The PDK used here is IHP SG13G2 with a modified .lib file: the timing, capacitance and power values were changed, while the .lef, .gds and wire RC files are unchanged. All results below are for the modified .lib, and differ from what the original PDK gives.

[src/rtl/display7seg_mux.sv]
// Multiplexed hex 7-segment driver. A prescaler walks a digit index across
// N_DIGITS time slots; each slot opens with a short all-off blank to kill
// ghosting. New content is double-buffered and only swapped in at the frame
// boundary, so a scan never mixes old and new digits.

// Per-digit decoder: hex nibble to active-low g..a, or all-off when suppressed.
module display7seg_digit (
  input  logic [3:0] i_hex,
  input  logic       i_supp,
  output logic [6:0] o_seg
);

  // Combinational hex decode with leading-zero blanking override
  always_comb begin
    o_seg = 7'b1111111;
    if (!i_supp) begin
      case (i_hex)
        4'h0: o_seg = 7'b1000000;
        4'h1: o_seg = 7'b1111001;
        4'h2: o_seg = 7'b0100100;
        4'h3: o_seg = 7'b0110000;
        4'h4: o_seg = 7'b0011001;
        4'h5: o_seg = 7'b0010010;
        4'h6: o_seg = 7'b0000010;
        4'h7: o_seg = 7'b1111000;
        4'h8: o_seg = 7'b0000000;
        4'h9: o_seg = 7'b0010000;
        4'hA: o_seg = 7'b0001000;
        4'hB: o_seg = 7'b0000011;
        4'hC: o_seg = 7'b1000110;
        4'hD: o_seg = 7'b0100001;
        4'hE: o_seg = 7'b0000110;
        default: o_seg = 7'b0001110;
      endcase
    end
  end

endmodule

module display7seg_mux #(
  parameter int N_DIGITS  = 4,
  parameter int PRESCALE  = 100000,
  parameter int BLANK_CYC = 2
) (
  input  logic                  clk,
  input  logic                  reset,
  input  logic [4*N_DIGITS-1:0] value,
  input  logic [N_DIGITS-1:0]   dp,
  input  logic                  lz_en,
  input  logic                  load,
  output logic [6:0]            seg,
  output logic                  dp_n,
  output logic [N_DIGITS-1:0]   an,
  output logic                  frame_done
);

  localparam int CW = (PRESCALE > 1) ? $clog2(PRESCALE) : 1;
  localparam int IW = (N_DIGITS > 1) ? $clog2(N_DIGITS) : 1;
  localparam logic [CW-1:0] CNT_LAST = CW'(PRESCALE - 1);
  localparam logic [CW-1:0] BLANK_V  = CW'(BLANK_CYC);
  localparam logic [IW-1:0] IDX_LAST = IW'(N_DIGITS - 1);

  // Scan position
  logic [CW-1:0]              r_cnt;
  logic [IW-1:0]              r_idx;

  // Shadow (staged by load) and active (being displayed) buffers
  logic [N_DIGITS-1:0][3:0]   r_sh_val;
  logic [N_DIGITS-1:0]        r_sh_dp;
  logic                       r_sh_lz;
  logic                       r_pending;
  logic [N_DIGITS-1:0][3:0]   r_act_val;
  logic [N_DIGITS-1:0]        r_act_dp;
  logic                       r_act_lz;

  logic                       w_tick;
  logic                       w_frame;
  logic                       w_blank;
  logic [N_DIGITS-1:0][3:0]   w_val;
  logic [N_DIGITS-1:0]        w_allz;
  logic [N_DIGITS-1:0]        w_supp;
  logic [N_DIGITS-1:0][6:0]   w_dseg;
  logic [N_DIGITS-1:0]        w_an;

  assign w_val   = value;
  assign w_tick  = (r_cnt == CNT_LAST);
  assign w_frame = w_tick && (r_idx == IDX_LAST);
  assign w_blank = (r_cnt < BLANK_V);

  // w_allz[i]: active digits N_DIGITS-1 down to i are all zero
  always_comb begin
    w_allz = '0;
    w_allz[N_DIGITS-1] = (r_act_val[N_DIGITS-1] == 4'd0);
    for (int i = N_DIGITS - 2; i >= 0; i--)
      w_allz[i] = w_allz[i+1] && (r_act_val[i] == 4'd0);
  end

  // One decoder per digit; digit 0 is never blanked so a zero value still shows "0"
  for (genvar g = 0; g < N_DIGITS; g++) begin : g_dig
    if (g == 0) begin : g_d0
      assign w_supp[g] = 1'b0;
    end else begin : g_dn
      assign w_supp[g] = r_act_lz && w_allz[g];
    end
    display7seg_digit u_dig (
      .i_hex  (r_act_val[g]),
      .i_supp (w_supp[g]),
      .o_seg  (w_dseg[g])
    );
  end

  // One-hot-low anode select for the current slot
  always_comb begin
    w_an = '1;
    w_an[r_idx] = 1'b0;
  end

  // Prescaler, digit index and shadow/active buffering
  always_ff @(posedge clk) begin
    if (reset) begin
      r_cnt     <= '0;
      r_idx     <= '0;
      r_sh_val  <= '0;
      r_sh_dp   <= '0;
      r_sh_lz   <= 1'b0;
      r_pending <= 1'b0;
      r_act_val <= '0;
      r_act_dp  <= '0;
      r_act_lz  <= 1'b0;
    end else begin
      r_cnt <= w_tick ? '0 : r_cnt + 1'b1;
      if (w_tick)
        r_idx <= (r_idx == IDX_LAST) ? '0 : r_idx + 1'b1;
      if (load) begin
        r_sh_val <= w_val;
        r_sh_dp  <= dp;
        r_sh_lz  <= lz_en;
      end
      if (w_frame) begin
        // A load landing on the boundary bypasses the shadow so it shows at once
        if (load) begin
          r_act_val <= w_val;
          r_act_dp  <= dp;
          r_act_lz  <= lz_en;
        end else if (r_pending) begin
          r_act_val <= r_sh_val;
          r_act_dp  <= r_sh_dp;
          r_act_lz  <= r_sh_lz;
        end
        r_pending <= 1'b0;
      end else if (load) begin
        r_pending <= 1'b1;
      end
    end
  end

  // Registered display outputs, one cycle behind the scan state
  always_ff @(posedge clk) begin
    if (reset) begin
      an         <= '1;
      seg        <= 7'b1111111;
      dp_n       <= 1'b1;
      frame_done <= 1'b0;
    end else begin
      frame_done <= w_frame;
      if (w_blank) begin
        an   <= '1;
        seg  <= 7'b1111111;
        dp_n <= 1'b1;
      end else begin
        an   <= w_an;
        seg  <= w_dseg[r_idx];
        dp_n <= ~r_act_dp[r_idx];
      end
    end
  end

endmodule

[config.mk]
export PLATFORM = ihp-sg13g2
export DESIGN_NAME = display7seg_mux
export DESIGN_NICKNAME = d
export VERILOG_FILES = /design/src/rtl/display7seg_mux.sv
export SDC_FILE = /design/constraint.sdc
export NUM_CORES = 1
export LEC_CHECK = 0
export BUFFER_PORTS_ARGS = -buffer_cell sg13g2_buf_2
export CAP_MARGIN = 20
export CORE_ASPECT_RATIO = 2
export CORE_MARGIN = 25
export CORE_UTILIZATION = 60
export CTS_CLUSTER_DIAMETER = 40
export DETAILED_ROUTE_END_ITERATION = 7
export HOLD_SLACK_MARGIN = 0.08
export LIB_FILES = /design/modified/sg13g2_stdcell_typ_1p20V_25C.lib
export PLACE_DENSITY_LB_ADDON = 0.05
export SYNTH_ARGS = -nofsm -noshare
export SYNTH_HDL_FRONTEND = slang
export SYNTH_SLANG_ARGS = --single-unit
export TNS_END_PERCENT = 20
[constraint.sdc]
create_clock -name clk -period 1.95 [get_ports clk]
set_clock_uncertainty 0.15 [all_clocks]
set_input_delay 0.39 -clock clk [delete_from_list [all_inputs] [get_ports clk]]
set_output_delay 0.39 -clock clk [all_outputs]
set_load 0.03 [all_outputs]
[ihp-sg13g2_excerpts/config.mk]
# Excerpt of ihp-sg13g2/config.mk
# The design's config.mk overrides what is set with ?=.
export DONT_USE_CELLS += \
sg13g2_lgcp_1 \
sg13g2_sighold \
sg13g2_slgcp_1 \
sg13g2_dfrbp_2
export IO_PLACER_V ?= Metal2
export IO_PLACER_H ?= Metal3
export CORE_MARGIN ?= 17.5
export PLACE_DENSITY ?= 0.65
export MIN_ROUTING_LAYER    ?= Metal2
export MAX_ROUTING_LAYER    ?= Metal5
[ihp-sg13g2_excerpts/tech.lef]
# Excerpt of ihp-sg13g2/lef/sg13g2_tech.lef
LAYER Metal2
  TYPE ROUTING ;
  DIRECTION VERTICAL ;
  PITCH 0.48 ;
  WIDTH 0.20 ;
END Metal2
LAYER Metal3
  TYPE ROUTING ;
  DIRECTION HORIZONTAL ;
  PITCH 0.42 ;
  WIDTH 0.20 ;
END Metal3
LAYER Metal4
  TYPE ROUTING ;
  DIRECTION VERTICAL ;
  PITCH 0.48 ;
  WIDTH 0.20 ;
END Metal4
LAYER Metal5
  TYPE ROUTING ;
  DIRECTION HORIZONTAL ;
  PITCH 0.42 ;
  WIDTH 0.20 ;
END Metal5
# Excerpt of ihp-sg13g2/lef/sg13g2_stdcell.lef
SITE CoreSite
  CLASS CORE ;
  SIZE 0.48 BY 3.78 ;
END CoreSite
[ihp-sg13g2_excerpts/setRC.tcl]
# Excerpt of ihp-sg13g2/setRC.tcl
# kohm/um and pF/um, for estimates until the routed wires are extracted.
set_layer_rc -layer Metal2 -resistance 2.53519E-03 -capacitance 1.69121E-04
set_layer_rc -layer Metal3 -resistance 1.54329E-03 -capacitance 1.82832E-04
set_layer_rc -layer Metal4 -resistance 6.31424E-04 -capacitance 1.66454E-04
set_layer_rc -layer Metal5 -resistance 6.84051E-04 -capacitance 8.57431E-05
set_wire_rc -signal -resistance 2.07259E-03 -capacitance 1.73072E-04
set_wire_rc -clock -resistance 2.48603E-03 -capacitance 1.44812E-04
[ihp-sg13g2_excerpts/modified/cells.lib]
/* modified .lib (not the original values) */
/* Excerpt of the modified library that the flow read. It holds, for a selection of cell families,
   the type with the most instances after synthesis of the first run. Some cells of the worst setup
   path after layout of the first run are included. Some of that path's arcs have their delay table,
   with only the index points near the path's slews and loads. The other tables are samples, cut to
   their first index points. Other cells, attributes and tables are omitted. */
/* /design/modified/sg13g2_stdcell_typ_1p20V_25C.lib (modified) */
library (sg13g2_stdcell_typ_1p20V_25C) {
  delay_model : table_lookup;
  capacitive_load_unit (1,pf);
  leakage_power_unit : "1pW";
  time_unit : "1ns";
  voltage_unit : "1V";
  nom_voltage : 1.2;
  power_lut_template (POWER_7x7ds1) {
    variable_1 : input_transition_time;
    variable_2 : total_output_net_capacitance;
  }
  lu_table_template (TIMING_DELAY_7x7ds1) {
    variable_1 : input_net_transition;
    variable_2 : total_output_net_capacitance;
  }
  power_lut_template (passive_POWER_7x1ds1) {
    variable_1 : input_transition_time;
  }
  cell (sg13g2_a21oi_1) {
    area : 9.072;
    cell_leakage_power : 70.9757;
    pin (Y) {
      direction : "output";
      function : "!((A1*A2)+B1)";
      max_capacitance : 0.3;
      timing () {
        related_pin : "A2";
        timing_sense : negative_unate;
        timing_type : combinational;
        cell_fall (TIMING_DELAY_7x7ds1) {
          index_1 ("0.0966, 0.174, 0.3294");
          index_2 ("0.001, 0.0234");
          values ( \
            "0.0406141, 0.0983265", \
            "0.0512153, 0.116437", \
            "0.0659602, 0.146304" \
          );
        }
      }
    }
    pin (A1) {
      direction : "input";
      capacitance : 0.00319476;
    }
    pin (A2) {
      direction : "input";
      capacitance : 0.00323246;
    }
    pin (B1) {
      direction : "input";
      capacitance : 0.00305099;
    }
  }
  cell (sg13g2_and2_1) {
    area : 9.072;
    cell_leakage_power : 158.251;
    pin (X) {
      direction : "output";
      function : "(A*B)";
      max_capacitance : 0.3;
    }
    pin (A) {
      direction : "input";
      capacitance : 0.00261884;
    }
    pin (B) {
      direction : "input";
      capacitance : 0.0026122;
    }
  }
  cell (sg13g2_and4_1) {
    area : 14.5152;
    pin (X) {
      direction : "output";
      function : "(A*B*C*D)";
      max_capacitance : 0.3;
      timing () {
        related_pin : "C";
        timing_sense : positive_unate;
        timing_type : combinational;
        cell_rise (TIMING_DELAY_7x7ds1) {
          index_1 ("0.174, 0.3294, 0.6408");
          index_2 ("0.001, 0.0234, 0.039");
          values ( \
            "0.13546, 0.197255, 0.230516", \
            "0.160258, 0.224359, 0.257877", \
            "0.197244, 0.265362, 0.299397" \
          );
        }
      }
    }
    pin (A) {
      direction : "input";
      capacitance : 0.00244086;
    }
    pin (B) {
      direction : "input";
      capacitance : 0.00257066;
    }
    pin (C) {
      direction : "input";
      capacitance : 0.00256593;
    }
    pin (D) {
      direction : "input";
      capacitance : 0.00257412;
    }
  }
  cell (sg13g2_buf_1) {
    area : 7.2576;
    cell_leakage_power : 103.698;
    pin (X) {
      direction : "output";
      function : "A";
      max_capacitance : 0.3;
      timing () {
        related_pin : "A";
        timing_sense : positive_unate;
        timing_type : combinational;
        cell_rise (TIMING_DELAY_7x7ds1) {
          index_1 ("0.0966, 0.174, 0.3294");
          index_2 ("0.001, 0.0234, 0.039, 0.0648");
          values ( \
            "0.0564225, 0.101475, 0.131155, 0.179989", \
            "0.0705758, 0.11613, 0.145753, 0.19467", \
            "0.0903774, 0.137839, 0.167406, 0.216102" \
          );
        }
      }
    }
    pin (A) {
      direction : "input";
      capacitance : 0.00221812;
    }
  }
  cell (sg13g2_dfrbpq_1) {
    area : 48.9888;
    cell_leakage_power : 622.83;
    pin (Q) {
      direction : "output";
      function : "IQ";
      max_capacitance : 0.3;
      timing () {
        related_pin : "CLK";
        timing_sense : non_unate;
        timing_type : rising_edge;
        cell_fall (TIMING_DELAY_7x7ds1) {
          index_1 ("0.0186, 0.0966");
          index_2 ("0.0234, 0.039, 0.0648");
          values ( \
            "0.204936, 0.238856, 0.294842", \
            "0.241916, 0.275971, 0.331927" \
          );
        }
      }
    }
    pin (CLK) {
      direction : "input";
      capacitance : 0.00285277;
      internal_power () {
        rise_power (passive_POWER_7x1ds1) {
          index_1 ("0.0186, 0.0966");
          values ( \
            "0.0111573, 0.0107671" \
          );
        }
      }
    }
    pin (D) {
      direction : "input";
      capacitance : 0.00146221;
    }
    pin (RESET_B) {
      direction : "input";
      capacitance : 0.00523926;
    }
    ff (IQ,IQN) {
      clear : "RESET_B'";
      clocked_on : "CLK";
      next_state : "D";
    }
  }
  cell (sg13g2_inv_1) {
    area : 5.4432;
    cell_leakage_power : 42.2121;
    pin (Y) {
      direction : "output";
      function : "!(A)";
      max_capacitance : 0.3;
      timing () {
        related_pin : "A";
        timing_sense : negative_unate;
        timing_type : combinational;
        cell_fall (TIMING_DELAY_7x7ds1) {
          index_1 ("0.0186, 0.0966");
          index_2 ("0.001, 0.0234, 0.039");
          values ( \
            "0.0119303, 0.0432889, 0.0639648", \
            "0.0238105, 0.07071, 0.0932892" \
          );
        }
      }
    }
    pin (A) {
      direction : "input";
      capacitance : 0.0028101;
    }
  }
  cell (sg13g2_mux2_1) {
    area : 18.144;
    cell_leakage_power : 219.242;
    pin (X) {
      direction : "output";
      function : "(!S*A0)+(S*A1)";
      max_capacitance : 0.3;
      timing () {
        related_pin : "A0";
        timing_sense : positive_unate;
        timing_type : combinational;
        cell_rise (TIMING_DELAY_7x7ds1) {
          index_1 ("0.0186, 0.0966");
          index_2 ("0.001, 0.0234, 0.039");
          values ( \
            "0.06221, 0.117818, 0.152772", \
            "0.0901744, 0.146045, 0.181074" \
          );
        }
      }
    }
    pin (A0) {
      direction : "input";
      capacitance : 0.00258591;
    }
    pin (A1) {
      direction : "input";
      capacitance : 0.00268269;
    }
    pin (S) {
      direction : "input";
      capacitance : 0.00469679;
    }
  }
  cell (sg13g2_nand2_1) {
    area : 7.2576;
    cell_leakage_power : 68.2463;
    pin (Y) {
      direction : "output";
      function : "!(A*B)";
      max_capacitance : 0.3;
      internal_power () {
        related_pin : "B";
        rise_power (POWER_7x7ds1) {
          index_1 ("0.0186, 0.0966, 0.174");
          index_2 ("0.001, 0.0234");
          values ( \
            "0.00163043, 0.00175375", \
            "0.00150292, 0.00163996", \
            "0.00160016, 0.00158842" \
          );
        }
      }
    }
    pin (A) {
      direction : "input";
      capacitance : 0.00207787;
    }
    pin (B) {
      direction : "input";
      capacitance : 0.00214425;
    }
  }
  cell (sg13g2_nand3_1) {
    area : 9.072;
    pin (Y) {
      direction : "output";
      function : "!(A*B*C)";
      max_capacitance : 0.3;
      timing () {
        related_pin : "B";
        timing_sense : negative_unate;
        timing_type : combinational;
        cell_fall (TIMING_DELAY_7x7ds1) {
          index_1 ("0.0186, 0.0966");
          index_2 ("0.001, 0.0234");
          values ( \
            "0.0410524, 0.145255", \
            "0.0610617, 0.17176" \
          );
        }
      }
    }
    pin (A) {
      direction : "input";
      capacitance : 0.00207343;
    }
    pin (B) {
      direction : "input";
      capacitance : 0.00216683;
    }
    pin (C) {
      direction : "input";
      capacitance : 0.002145;
    }
  }
  cell (sg13g2_nor2_1) {
    area : 7.2576;
    cell_leakage_power : 90.3866;
    pin (Y) {
      direction : "output";
      function : "!(A+B)";
      max_capacitance : 0.3;
    }
    pin (A) {
      direction : "input";
      capacitance : 0.00310149;
    }
    pin (B) {
      direction : "input";
      capacitance : 0.00297744;
    }
  }
  cell (sg13g2_nor4_1) {
    area : 10.8864;
    pin (Y) {
      direction : "output";
      function : "!(A+B+C+D)";
      max_capacitance : 0.3;
      timing () {
        related_pin : "B";
        timing_sense : negative_unate;
        timing_type : combinational;
        cell_rise (TIMING_DELAY_7x7ds1) {
          index_1 ("0.0186, 0.0966, 0.174");
          index_2 ("0.001, 0.0234");
          values ( \
            "0.0676935, 0.230468", \
            "0.0829813, 0.246505", \
            "0.0932049, 0.259318" \
          );
        }
      }
    }
    pin (A) {
      direction : "input";
      capacitance : 0.00304648;
    }
    pin (B) {
      direction : "input";
      capacitance : 0.00306306;
    }
    pin (C) {
      direction : "input";
      capacitance : 0.00303178;
    }
    pin (D) {
      direction : "input";
      capacitance : 0.00288924;
    }
  }
  cell (sg13g2_o21ai_1) {
    area : 9.072;
    cell_leakage_power : 157.034;
    pin (Y) {
      direction : "output";
      function : "!((A1+A2)*B1)";
      max_capacitance : 0.3;
      timing () {
        related_pin : "A1";
        timing_sense : negative_unate;
        timing_type : combinational;
        cell_rise (TIMING_DELAY_7x7ds1) {
          index_1 ("0.0186, 0.0966, 0.174");
          index_2 ("0.001, 0.0234, 0.039");
          values ( \
            "0.0394365, 0.13194, 0.195281", \
            "0.0562555, 0.151059, 0.214566", \
            "0.0671916, 0.167421, 0.231161" \
          );
        }
      }
      internal_power () {
        related_pin : "B1";
        rise_power (POWER_7x7ds1) {
          index_1 ("0.0186, 0.0966, 0.174");
          index_2 ("0.001, 0.0234, 0.039");
          values ( \
            "0.0027273, 0.00355435, 0.00354208", \
            "0.00248032, 0.00317425, 0.00323701", \
            "0.0027191, 0.0029413, 0.00316088" \
          );
        }
      }
    }
    pin (A1) {
      direction : "input";
      capacitance : 0.00276467;
    }
    pin (A2) {
      direction : "input";
      capacitance : 0.00273929;
    }
    pin (B1) {
      direction : "input";
      capacitance : 0.0026319;
    }
  }
  cell (sg13g2_or2_1) {
    area : 9.072;
    cell_leakage_power : 126.385;
    pin (X) {
      direction : "output";
      function : "(A+B)";
      max_capacitance : 0.3;
      timing () {
        related_pin : "A";
        timing_sense : positive_unate;
        timing_type : combinational;
        cell_rise (TIMING_DELAY_7x7ds1) {
          index_1 ("0.0186, 0.0966");
          index_2 ("0.001, 0.0234");
          values ( \
            "0.038893, 0.0844153", \
            "0.064536, 0.110419" \
          );
        }
      }
    }
    pin (A) {
      direction : "input";
      capacitance : 0.00251812;
    }
    pin (B) {
      direction : "input";
      capacitance : 0.00234306;
    }
  }
  cell (sg13g2_tiehi) {
    area : 7.2576;
    cell_leakage_power : 52.2595;
    pin (L_HI) {
      direction : "output";
      function : "1";
    }
  }
  cell (sg13g2_xor2_1) {
    area : 14.5152;
    cell_leakage_power : 199.602;
    pin (X) {
      direction : "output";
      function : "(A^B)";
      max_capacitance : 0.3;
      timing () {
        related_pin : "A";
        timing_sense : non_unate;
        timing_type : combinational;
        cell_rise (TIMING_DELAY_7x7ds1) {
          index_1 ("0.0186, 0.0966, 0.174");
          index_2 ("0.001, 0.0234, 0.039");
          values ( \
            "0.0340612, 0.110587, 0.162999", \
            "0.050657, 0.129785, 0.182368", \
            "0.060813, 0.145945, 0.198968" \
          );
        }
      }
    }
    pin (A) {
      direction : "input";
      capacitance : 0.00540055;
    }
    pin (B) {
      direction : "input";
      capacitance : 0.00482747;
    }
  }
}
(results with the modified .lib)
The excerpt's cells in the synthesized netlist of the first run
instances and area
  library cell                   number  area of all instances (um^2)
  dfrbpq_1                       103     5045.8
  nand2_1                        56      406.4
  o21ai_1                        54      489.9
  nor2_1                         52      377.4
  a21oi_1                        43      390.1
  and2_1                         28      254.0
  nand3_1                        19      172.4
  buf_1                          17      123.4
  inv_1                          16      87.1
  mux2_1                         13      235.9
  xor2_1                         11      159.7
  nor4_1                         8       87.1
  or2_1                          7       63.5
  and4_1                         6       87.1
  tiehi                          1       7.3
  types not in the excerpt (23)  163     2082.3
  all cells                      597     10069.3

Slew, load and delay along the final worst setup path of the first run
Extracted parasitics: loads include the wires, and delays are computed at the effective capacitance, not at the whole load.

start of the path
  path type = register to register
  clock arrival at the launching flip-flop = 0.1898 ns

arc by arc
  library cell  pins    edge in and out  input wire delay (ns)  input slew (ns)  output load (pF)  arc delay (ns)
  dfrbpq_1      CLK->Q  rise->fall       0.0000                 0.0180           0.0241            0.2060
  nor4_1        B->Y    fall->rise       0.0003                 0.0782           0.0213            0.2274
  and4_1        C->X    rise->rise       0.0006                 0.2443           0.0294            0.2221
  buf_1         A->X    rise->rise       0.0006                 0.1008           0.0410            0.1352
  buf_1         A->X    rise->rise       0.0009                 0.1172           0.0352            0.1276
  a21oi_1       A2->Y   rise->fall       0.0004                 0.1016           0.0085            0.0608
  nor2_1        A->Y    fall->rise       0.0001                 0.0415           0.0164            0.0857
  inv_1         A->Y    rise->fall       0.0001                 0.0921           0.0083            0.0380
  buf_1         A->X    fall->fall       0.0001                 0.0264           0.0269            0.0808
  nand4_1       A->Y    fall->rise       0.0003                 0.0608           0.0041            0.0392
  nand3_1       B->Y    rise->fall       0.0000                 0.0356           0.0024            0.0518

at the end point
  arrival time = 1.4678 ns
  required time = 1.8662 ns
  path slack = 0.3983 ns

(results with the modified .lib)
==> results.cfg, run 1 <==
[clocking]
clock_path_buffers = 2
postCtsHoldBufs = 0
worstSkewPairLatency_ps = 190
clk_pin_slew_ps = 20
cts_sinks = 103
cts_tree = built
numCtsBuffers = 17
cts_setup_buffers = 0
cts-htree-levels = 4
cts-root-buf = buf_8
post_cts_resized = 0

[worst_hold_path]
worstHoldStart = r_act_dp[3]
min_path_cells = 2
min_to = r_act_dp[3]
hold_class = register to register

[pwr]
ir_drop_v = 0.01257
p_sw_frac = 0.1290
power.switching_mw = 0.7069
power_leakage_nw = 349.8
combPwrFrac = 0.030
power.density_nw_per_um2 = 473.9
seqPwrFrac = 0.532
clockPowerShare = 0.438
p_int_mw = 4.772

[floorplanning]
fp.coreArea_um2 = 16460
num_io_pins = 37
start_util = 0.6118
placement_rows = 48
fp.dieH_um = 233.2
num_tap_cells = 0
dieArea_um2 = 33020
die_x_um = 141.6

[setup_path]
cp.buffers_inverters = 4
worst_setup_path_start_kind = register
startpoint = r_cnt[12]
cp_slowest_cell = nor4_1
reg2reg_depth = 10
r2r_start = r_cnt[12]
critical_path.max_fanout = 8
rrSetupSlack_ps = 400
critPathArrivalTime_ps = 1470
critPathKind = register to register
cp-end-kind = register
critPathMaxStageDelay_ps = 230
cp_top_family = simple AND/OR/NAND/NOR gates
critPathRequiredTime_ps = 1870
crit_chain = nor4_1, and4_1, buf_1, buf_1, a21oi_1, nor2_1, inv_1, buf_1, nand4_1, nand3_1
cp_common_cell = buf_1

[detailed_routing]
vias = 4492
first_pass_iters = 4
drc = 0
wl_um = 17660
post_drt_wl_per_cell_um = 23.51
drt.antenna.violating_nets = 0
first_iter_violations = 344
via_per_inst = 5.981

[sta]
fmax_ghz = 0.6445
period_share = 0.7957
finalHoldViolCount = 0
final-setup-viol-count = 0
tightest_slew_ps = 307.4
hold_slack_ps = 117.8
period_minus_slack_ps = 1552
grt_setup_unrepaired = no
fin_setup_tns_ps = 0
drv_slew = 0
relSlewSlack = 0.8774
drv_fanout = 1

[global_route]
grt_pass1_vias = 4289
grt.overflow.total = 0
grt_pass1_wl_um = 27680
grt_use_total = 0.07551
antenna_found_initial = 0
grt_max_degree = 17

[synth]
synth_cells = 597
synth_flop_cell = dfrbpq_1
ys_seq_elements = 103
syn_area_per_cell_um2 = 16.87
seq_area_frac_synth = 0.5011
ys_warn_count = 1
syn-cell-area_um2 = 10070
synth.distinct_cells = 38

[finish]
syn_to_final_growth_pct = 14.83
regArea_um2 = 5046
insertedDiodeCount = 0
nets = 768
drive_above_1_share = 0.08921
num-fill-cells = 795
multi_input_area_um2 = 4246

[placed_design]
dp_hpwl_um = 13770
port_buffers = 36
routabilityCongestion = 0.5103

[status]
outcome = finished, violations left
violations = max-fanout violations

[flow_run]
cap_violations = 0
logic make-up (layout without fill, tap and decap cells):
family / count (synthesis) / after routing / share of synthesized area
simple gates: 256 / 256 / 0.2283
compound gates: 132 / 132 / 0.1304
flops: 103 / 103 / 0.5011
buf+inv: 69 / 121 / 0.07658
xor+xnor: 18 / 18 / 0.02595
mux: 18 / 18 / 0.03694
other cells: 1 / 103 / 0.0007208
worst register-to-register path: stages, from the launching register on:
cell and delay (ps):
dfrbpq_1 210, nor4_1 230, and4_1 220, buf_1 140, buf_1 130, a21oi_1 60
nor2_1 90, inv_1 40, buf_1 80, nand4_1 40, nand3_1 50
routing by layer:
layer | GRT usage | routed length, µm
Metal2 | 0.2081 | 9791
Metal5 | 0 | 2
Metal3 | 0.1016 | 6869
Metal4 | 0.004604 | 995
layout by cell type, fill, tap and decap left out, types with 2 or more instances in the layout:
master / instances
mux2_1: 13
nand3_1: 19
nor4_1: 8
and2_1: 28
a22oi_1: 16
nand4_1: 25
xor2_1: 11
xnor2_1: 7
o21ai_1: 54
mux2_2: 3
inv_1: 25
a221oi_1: 9
nand3b_1: 3
nor2b_1: 12
a21o_1: 9
and4_2: 3
tiehi: 103
mux4_1: 2
a21oi_1: 43
inv_2: 4
nand2b_1: 19
buf_1: 39
nor3_1: 8
nor2_1: 52
nand2_1: 56
or2_1: 7
buf_2: 36
or3_1: 3
and4_1: 6
buf_16: 16
and3_1: 4
dfrbpq_1: 103
metrics by stage:
| step | utilization | area, µm² | setup WS [ps] | power (mW) | std cells |
|---|---|---|---|---|---|
| after global routing | 0.7025 | 11560 | 269.5 | 5.608 | 751 |
| after detailed placement | 0.6540 | 10760 | 385.7 | 3.094 | 725 |
| after CTS | 0.7025 | 11560 | 417.1 | 5.511 | 751 |
| after global placement | 0.6540 | 10760 | 416.1 | 3.093 | 725 |
| final | 0.7025 | 11560 | 398.3 | 5.480 | 751 |
| after floorplan | - | 10810 | 633.0 | 3.044 | 699 |
power groups by stage:
stage	sequential [mW]	combinational (mW)	clock [mW]
6_report	2.91	0.167	2.40
2_1_floorplan	2.94	0.104	0
4_1_cts	2.91	0.166	2.43
5_1_grt	2.92	0.186	2.51
3_5_place_dp	2.93	0.164	0
3_3_place_gp	2.93	0.163	0
synth_stat cells (13+ instances only):
library cell,n,area share
a22oi_1,16,0.017
nand4_1,25,0.027
nor2_1,52,0.037
inv_1,16,0.0086
buf_1,17,0.012
and2_1,28,0.025
nand3_1,19,0.017
o21ai_1,54,0.049
dfrbpq_1,103,0.50
mux2_1,13,0.023
nand2b_1,19,0.017
nand2_1,56,0.040
a21oi_1,43,0.039
how the worst max path moves through the flow:
stage / endpoint / slack [ps] / cells past startpoint
after detailed placement: g_dig[0].u_dig.o_seg[3] / 390 / 9
after global placement: register / 420 / 11
after floorplan: g_dig[0].u_dig.o_seg[3] / 630 / 10
final: register / 400 / 10
after global routing: register / 270 / 10
after CTS: g_dig[0].u_dig.o_seg[3] / 420 / 9
layout make-up:
class	instances	area share
tie	103	0.06465
timing repair buffer	75	0.05272
multi-input combinational	424	0.3672
inverter	20	0.01004
sequential	103	0.4364
clock buffer	17	0.06480
clock inverter	9	0.004237
Note: power is estimated with default switching activity, not from simulation.
==> run 2, diff against run 1 <==
CORE_UTILIZATION = 55   (was 60)
clock period = 1.25 ns   (was 1.95 ns; I/O delays follow)
(results with the modified .lib)
==> results.cfg, run 2 (synthesis results as in run 1) <==
[flow_run]
cap_violations = 0

[sta]
grt_setup_unrepaired = yes
tightest_slew_ps = 206.3
period_minus_slack_ps = 1374
relSlewSlack = 0.9177
drv_slew = 0
finalHoldViolCount = 0
hold_slack_ps = 91.57
setup_slack_ps = -124.1
fmax_ghz = 0.7277
final-setup-viol-count = 18
fin_setup_tns_ps = -691.4
drv_fanout = 1
period_share = 1.099

[global_route]
grt.overflow.total = 0
metal2_usage = 0.2593
use_metal3 = 0.09526
grt_use_total = 0.08733
antenna_found_initial = 1
grt_max_degree = 17
grt_pass1_wl_um = 33840
top_usage_layer = Metal2
grt_pass1_vias = 5037
grtUsagemetal4 = 0.01791

[pwr]
power.density_nw_per_um2 = 663.4
power_leakage_nw = 364.5
power.total_mw = 8.733
ir_drop_v = 0.01198

[finish]
nets = 914
syn_to_final_growth_pct = 30.72
final_common_cell = buf_1
final_cell_mix = buf_1 (128), tiehi (103), dfrbpq_1 (97)
drive_above_1_share = 0.1694
insertedDiodeCount = 0

[detailed_routing]
drc = 0
wl_metal3_um = 7101
via_per_inst = 6.023
post_drt_wl_per_cell_um = 24.76
wl_metal4_um = 2705
wl_metal2_um = 12550
first_pass_iters = 4
first_iter_violations = 543
vias = 5439
drt.antenna.violating_nets = 0
wl_um = 22360

[placed_design]
dp_hpwl_um = 17250
port_buffers = 36
routabilityCongestion = 0.5312

[clocking]
numCtsBuffers = 17
worstSkewPairLatency_ps = 190
cts_sinks = 103
clock_path_buffers = 2
clk_pin_slew_ps = 20
cts-root-buf = buf_8
cts-htree-levels = 4
cts_tree = built

[floorplanning]
num_tap_cells = 0
num_io_pins = 37
fp.dieH_um = 241.4
dieArea_um2 = 35160
start_util = 0.5606
die_x_um = 145.7
fp.coreArea_um2 = 17960
placement_rows = 50

[setup_path]
critPathArrivalTime_ps = 1310
critical_path.max_fanout = 3
critPathRequiredTime_ps = 1180
cp-end-kind = register
worst_setup_path_start_kind = register
critPathKind = register to register

[worst_hold_path]
hold_class = primary input to register

[status]
violations = max-fanout violations, negative setup slack
outcome = finished, violations left
## run 2: power by group
part	switching (mW)	internal, mW
Clock	0.995	2.88
Sequential	0.0105	4.53
Combinational	0.165	0.146
## run 2: layer usage
layer,part of all wire,vias to the layer above
Metal1,-,2650
Metal2,0.56,2458
Metal3,0.32,329
Metal4,0.12,2
Metal5,0.000089,-
## run 2: metrics by stage
step	instances	area, µm²	setup WS (ps)	util
final	903	13160	-124.1	0.7328
after global routing	903	13160	-154.3	0.7328
after CTS	894	12890	-97.78	0.7179
after detailed placement	836	11710	-151.6	0.6518
after global placement	836	11710	-126.7	0.6518
after floorplan	699	10810	5.712	-
## run 2: path summary, 6_finish.rpt
path	start	to	slack (ps)	depth (start not counted)
setup / recovery	r_cnt[15]	g_dig[0].u_dig.o_seg[6]	-120	9
hold reg to reg	r_act_dp[0]	r_act_dp[0]	110	2
setup reg to reg	r_cnt[15]	g_dig[0].u_dig.o_seg[6]	-120	9
hold / removal	reset	r_sh_val[2]	90	3
## run 2: area by class of cell
| cell class | instances | area (µm²) |
|---|---|---|
| timing repair buffer | 221 | 2076 |
| fill | 845 | 4799 |
| sequential | 103 | 5057 |
| clock inverter | 9 | 48.99 |
| tie | 103 | 747.5 |
| inverter | 20 | 132.5 |
| multi-input combinational | 424 | 4309 |
| clock buffer | 23 | 792.9 |
## run 2: critical path, stage by stage, from the launching register on
cell      delay [ps]
dfrbpq_1         170
and4_2           140
nand4_1          110
buf_2             70
nor4_2            70
buf_2             90
mux2_2           140
mux2_1           100
o21ai_1          140
buf_2             80
## run 2: what timing repair did
item                                    in CTS  in global routing
pin swaps                                   16                 38
setup buffers                               22                 14
endpoints found under the setup margin      32                 42
hold buffers                                 4                  0
resized for setup                           24                 46
endpoints found under the hold margin        4                  0
==> run 3, diff against run 2 <==
--- a/config.mk
+++ b/config.mk
@@ -17,2 +17,3 @@
 export PLACE_DENSITY_LB_ADDON = 0.05
+export SKIP_LAST_GASP = 1
 export SYNTH_ARGS = -nofsm -noshare
==> constraint.sdc (replaced) <==
create_clock -name clk -period 1.25 [get_ports clk]
set_clock_uncertainty 0.15 [all_clocks]
set_input_delay 0.0625 -clock clk [delete_from_list [all_inputs] [get_ports clk]]
set_output_delay 0.0625 -clock clk [all_outputs]
set_load 0.03 [all_outputs]
(results with the modified .lib)
==> results.cfg, run 3 (synthesis results as in run 1) <==
[detailed_routing]
first_pass_iters = 4
via_per_inst = 5.960
vias = 5340
wl_metal3_um = 6721
post_drt_wl_per_cell_um = 24.46
wl_um = 21920
wl_metal2_um = 12460
first_iter_violations = 351
wl_metal4_um = 2736
drc = 0
drt.antenna.violating_nets = 0

[pwr]
power.switching_mw = 1.170
power_leakage_nw = 365.0
power.total_mw = 8.822
ir_drop_v = 0.005067
clockPowerShare = 0.438
power.density_nw_per_um2 = 666.5
p_sw_frac = 0.1326
combPwrFrac = 0.046
seqPwrFrac = 0.515
p_int_mw = 7.652

[floorplanning]
dieArea_um2 = 35160
start_util = 0.5606
fp.dieH_um = 241.4
placement_rows = 50
fp.coreArea_um2 = 17960
num_io_pins = 37
num_tap_cells = 0
die_x_um = 145.7

[status]
outcome = finished, violations left
violations = max-fanout violations, negative setup slack

[placed_design]
dp_cells = 810
routabilityCongestion = 0.5013
port_buffers = 36
dp_hpwl_um = 17010

[worst_hold_path]
hold_class = register to register

[sta]
drv_slew = 0
tightest_slew_ps = 191.1
period_share = 1.018
relSlewSlack = 0.9238
fmax_ghz = 0.7857
period_minus_slack_ps = 1273
drv_fanout = 1
setup_slack_ps = -22.69
finalHoldViolCount = 0
grt_setup_unrepaired = yes
final-setup-viol-count = 3

[global_route]
grt_pass1_vias = 5113
grt_pass1_wl_um = 33890
grt.overflow.total = 0
grt_max_degree = 17
antenna_found_initial = 2
grt_use_total = 0.08648

[setup_path]
cp_top_family = simple AND/OR/NAND/NOR gates
critPathMaxStageDelay_ps = 180
cp_slowest_cell = dfrbpq_2
critical_path.max_fanout = 6
critPathRequiredTime_ps = 1180
cp.buffers_inverters = 5
worst_setup_path_start_kind = register
critPathKind = register to register
crit_chain = and4_1, and4_2, buf_8, nand4_1, buf_2, buf_1, a22oi_1, buf_1, o21ai_1, o21ai_1, buf_2
critPathArrivalTime_ps = 1200
cp-end-kind = register

[finish]
nets = 907
syn_to_final_growth_pct = 31.44
fin_cells = 896
utilization = 0.7369
final_common_cell = buf_1
final_cell_mix = buf_1 (106), tiehi (103), dfrbpq_1 (101)
insertedDiodeCount = 0
drive_above_1_share = 0.1228

[clocking]
cts-htree-levels = 4
cts_sinks = 103
numCtsBuffers = 17
clock_path_buffers = 2
worstSkewPairLatency_ps = 190
cts_tree = built
clk_pin_slew_ps = 20
cts-root-buf = buf_8

[flow_run]
cap_violations = 0
[run 3: cell count changes in the layout (fill, tap and decap cells not counted), moves of 4 or more]
cell           before  now
dfrbpq_2            6    2
inv_1              20   24
dfrbpq_1           97  101
buf_2              74   59
and2_1             21   26
a21oi_1            38   42
buf_8              14    8
buf_1             128  106
and2_2              7    2
a21oi_2             6    2
buf_4               7    3
dlygate4sd3_1       4   45
[run 3: cell type report]
class                      instances  area (µm²)
tie                              103       747.5
inverter                          20       117.9
fill                             836        4727
sequential                       103        5049
timing repair buffer             214        2205
clock inverter                     9       48.99
clock buffer                      23       792.9
multi-input combinational        424        4275
[run 3: path summary, 6_finish.rpt]
check	startpoint	endpoint	slack [ps]	cells after the start
setup reg to reg	r_cnt[0]	g_dig[0].u_dig.o_seg[2]	-20	11
hold / removal	r_act_dp[2]	r_act_dp[2]	110	2
setup / recovery	r_cnt[0]	g_dig[0].u_dig.o_seg[2]	-20	11
hold reg to reg	r_act_dp[2]	r_act_dp[2]	110	2
[run 3: routing by layer]
metal,track usage,share of wire,vias to the layer above
Metal4,0.02405,0.12,0
Metal2,0.2547,0.57,2391
Metal3,0.09109,0.31,302
Metal1,-,-,2647
Metal5,0,0,-
[run 3: stage by stage]
step	area (µm²)	hold WS (ps)	TNS (ps)	setup slack, ps
4_1_cts	13120	108.0	-3.744	-3.059
5_1_grt	13240	120.6	-460.8	-74.17
2_1_floorplan	10810	-2.961	0	5.712
3_5_place_dp	11510	53.21	-254.9	-60.44
3_3_place_gp	11510	53.12	-32.59	-14.89
6_report	13240	108.9	-49.43	-22.69
[run 3: tightest hold or removal path: stages (launching register included)]
cell,delay (ps)
dfrbpq_1,170
nor2_1,40
nor3_1,20
[run 3: power groups by stage]
| stage | registers, mW | clock network (mW) | logic (mW) |
|---|---|---|---|
| after floorplan | 4.59 | 0 | 0.162 |
| final | 4.55 | 3.87 | 0.409 |
| after detailed placement | 4.57 | 0 | 0.277 |
| after CTS | 4.54 | 3.90 | 0.397 |
| after global routing | 4.54 | 4.06 | 0.444 |
| after global placement | 4.57 | 0 | 0.274 |
[run 3: timing repair]
action	4_1_cts	5_1_grt
endpoints found under the hold margin	41	1
hold buffers	44	1
resized for setup	3	14
setup endpoints to repair	21	37
setup buffers	5	4
pin swaps	5	9
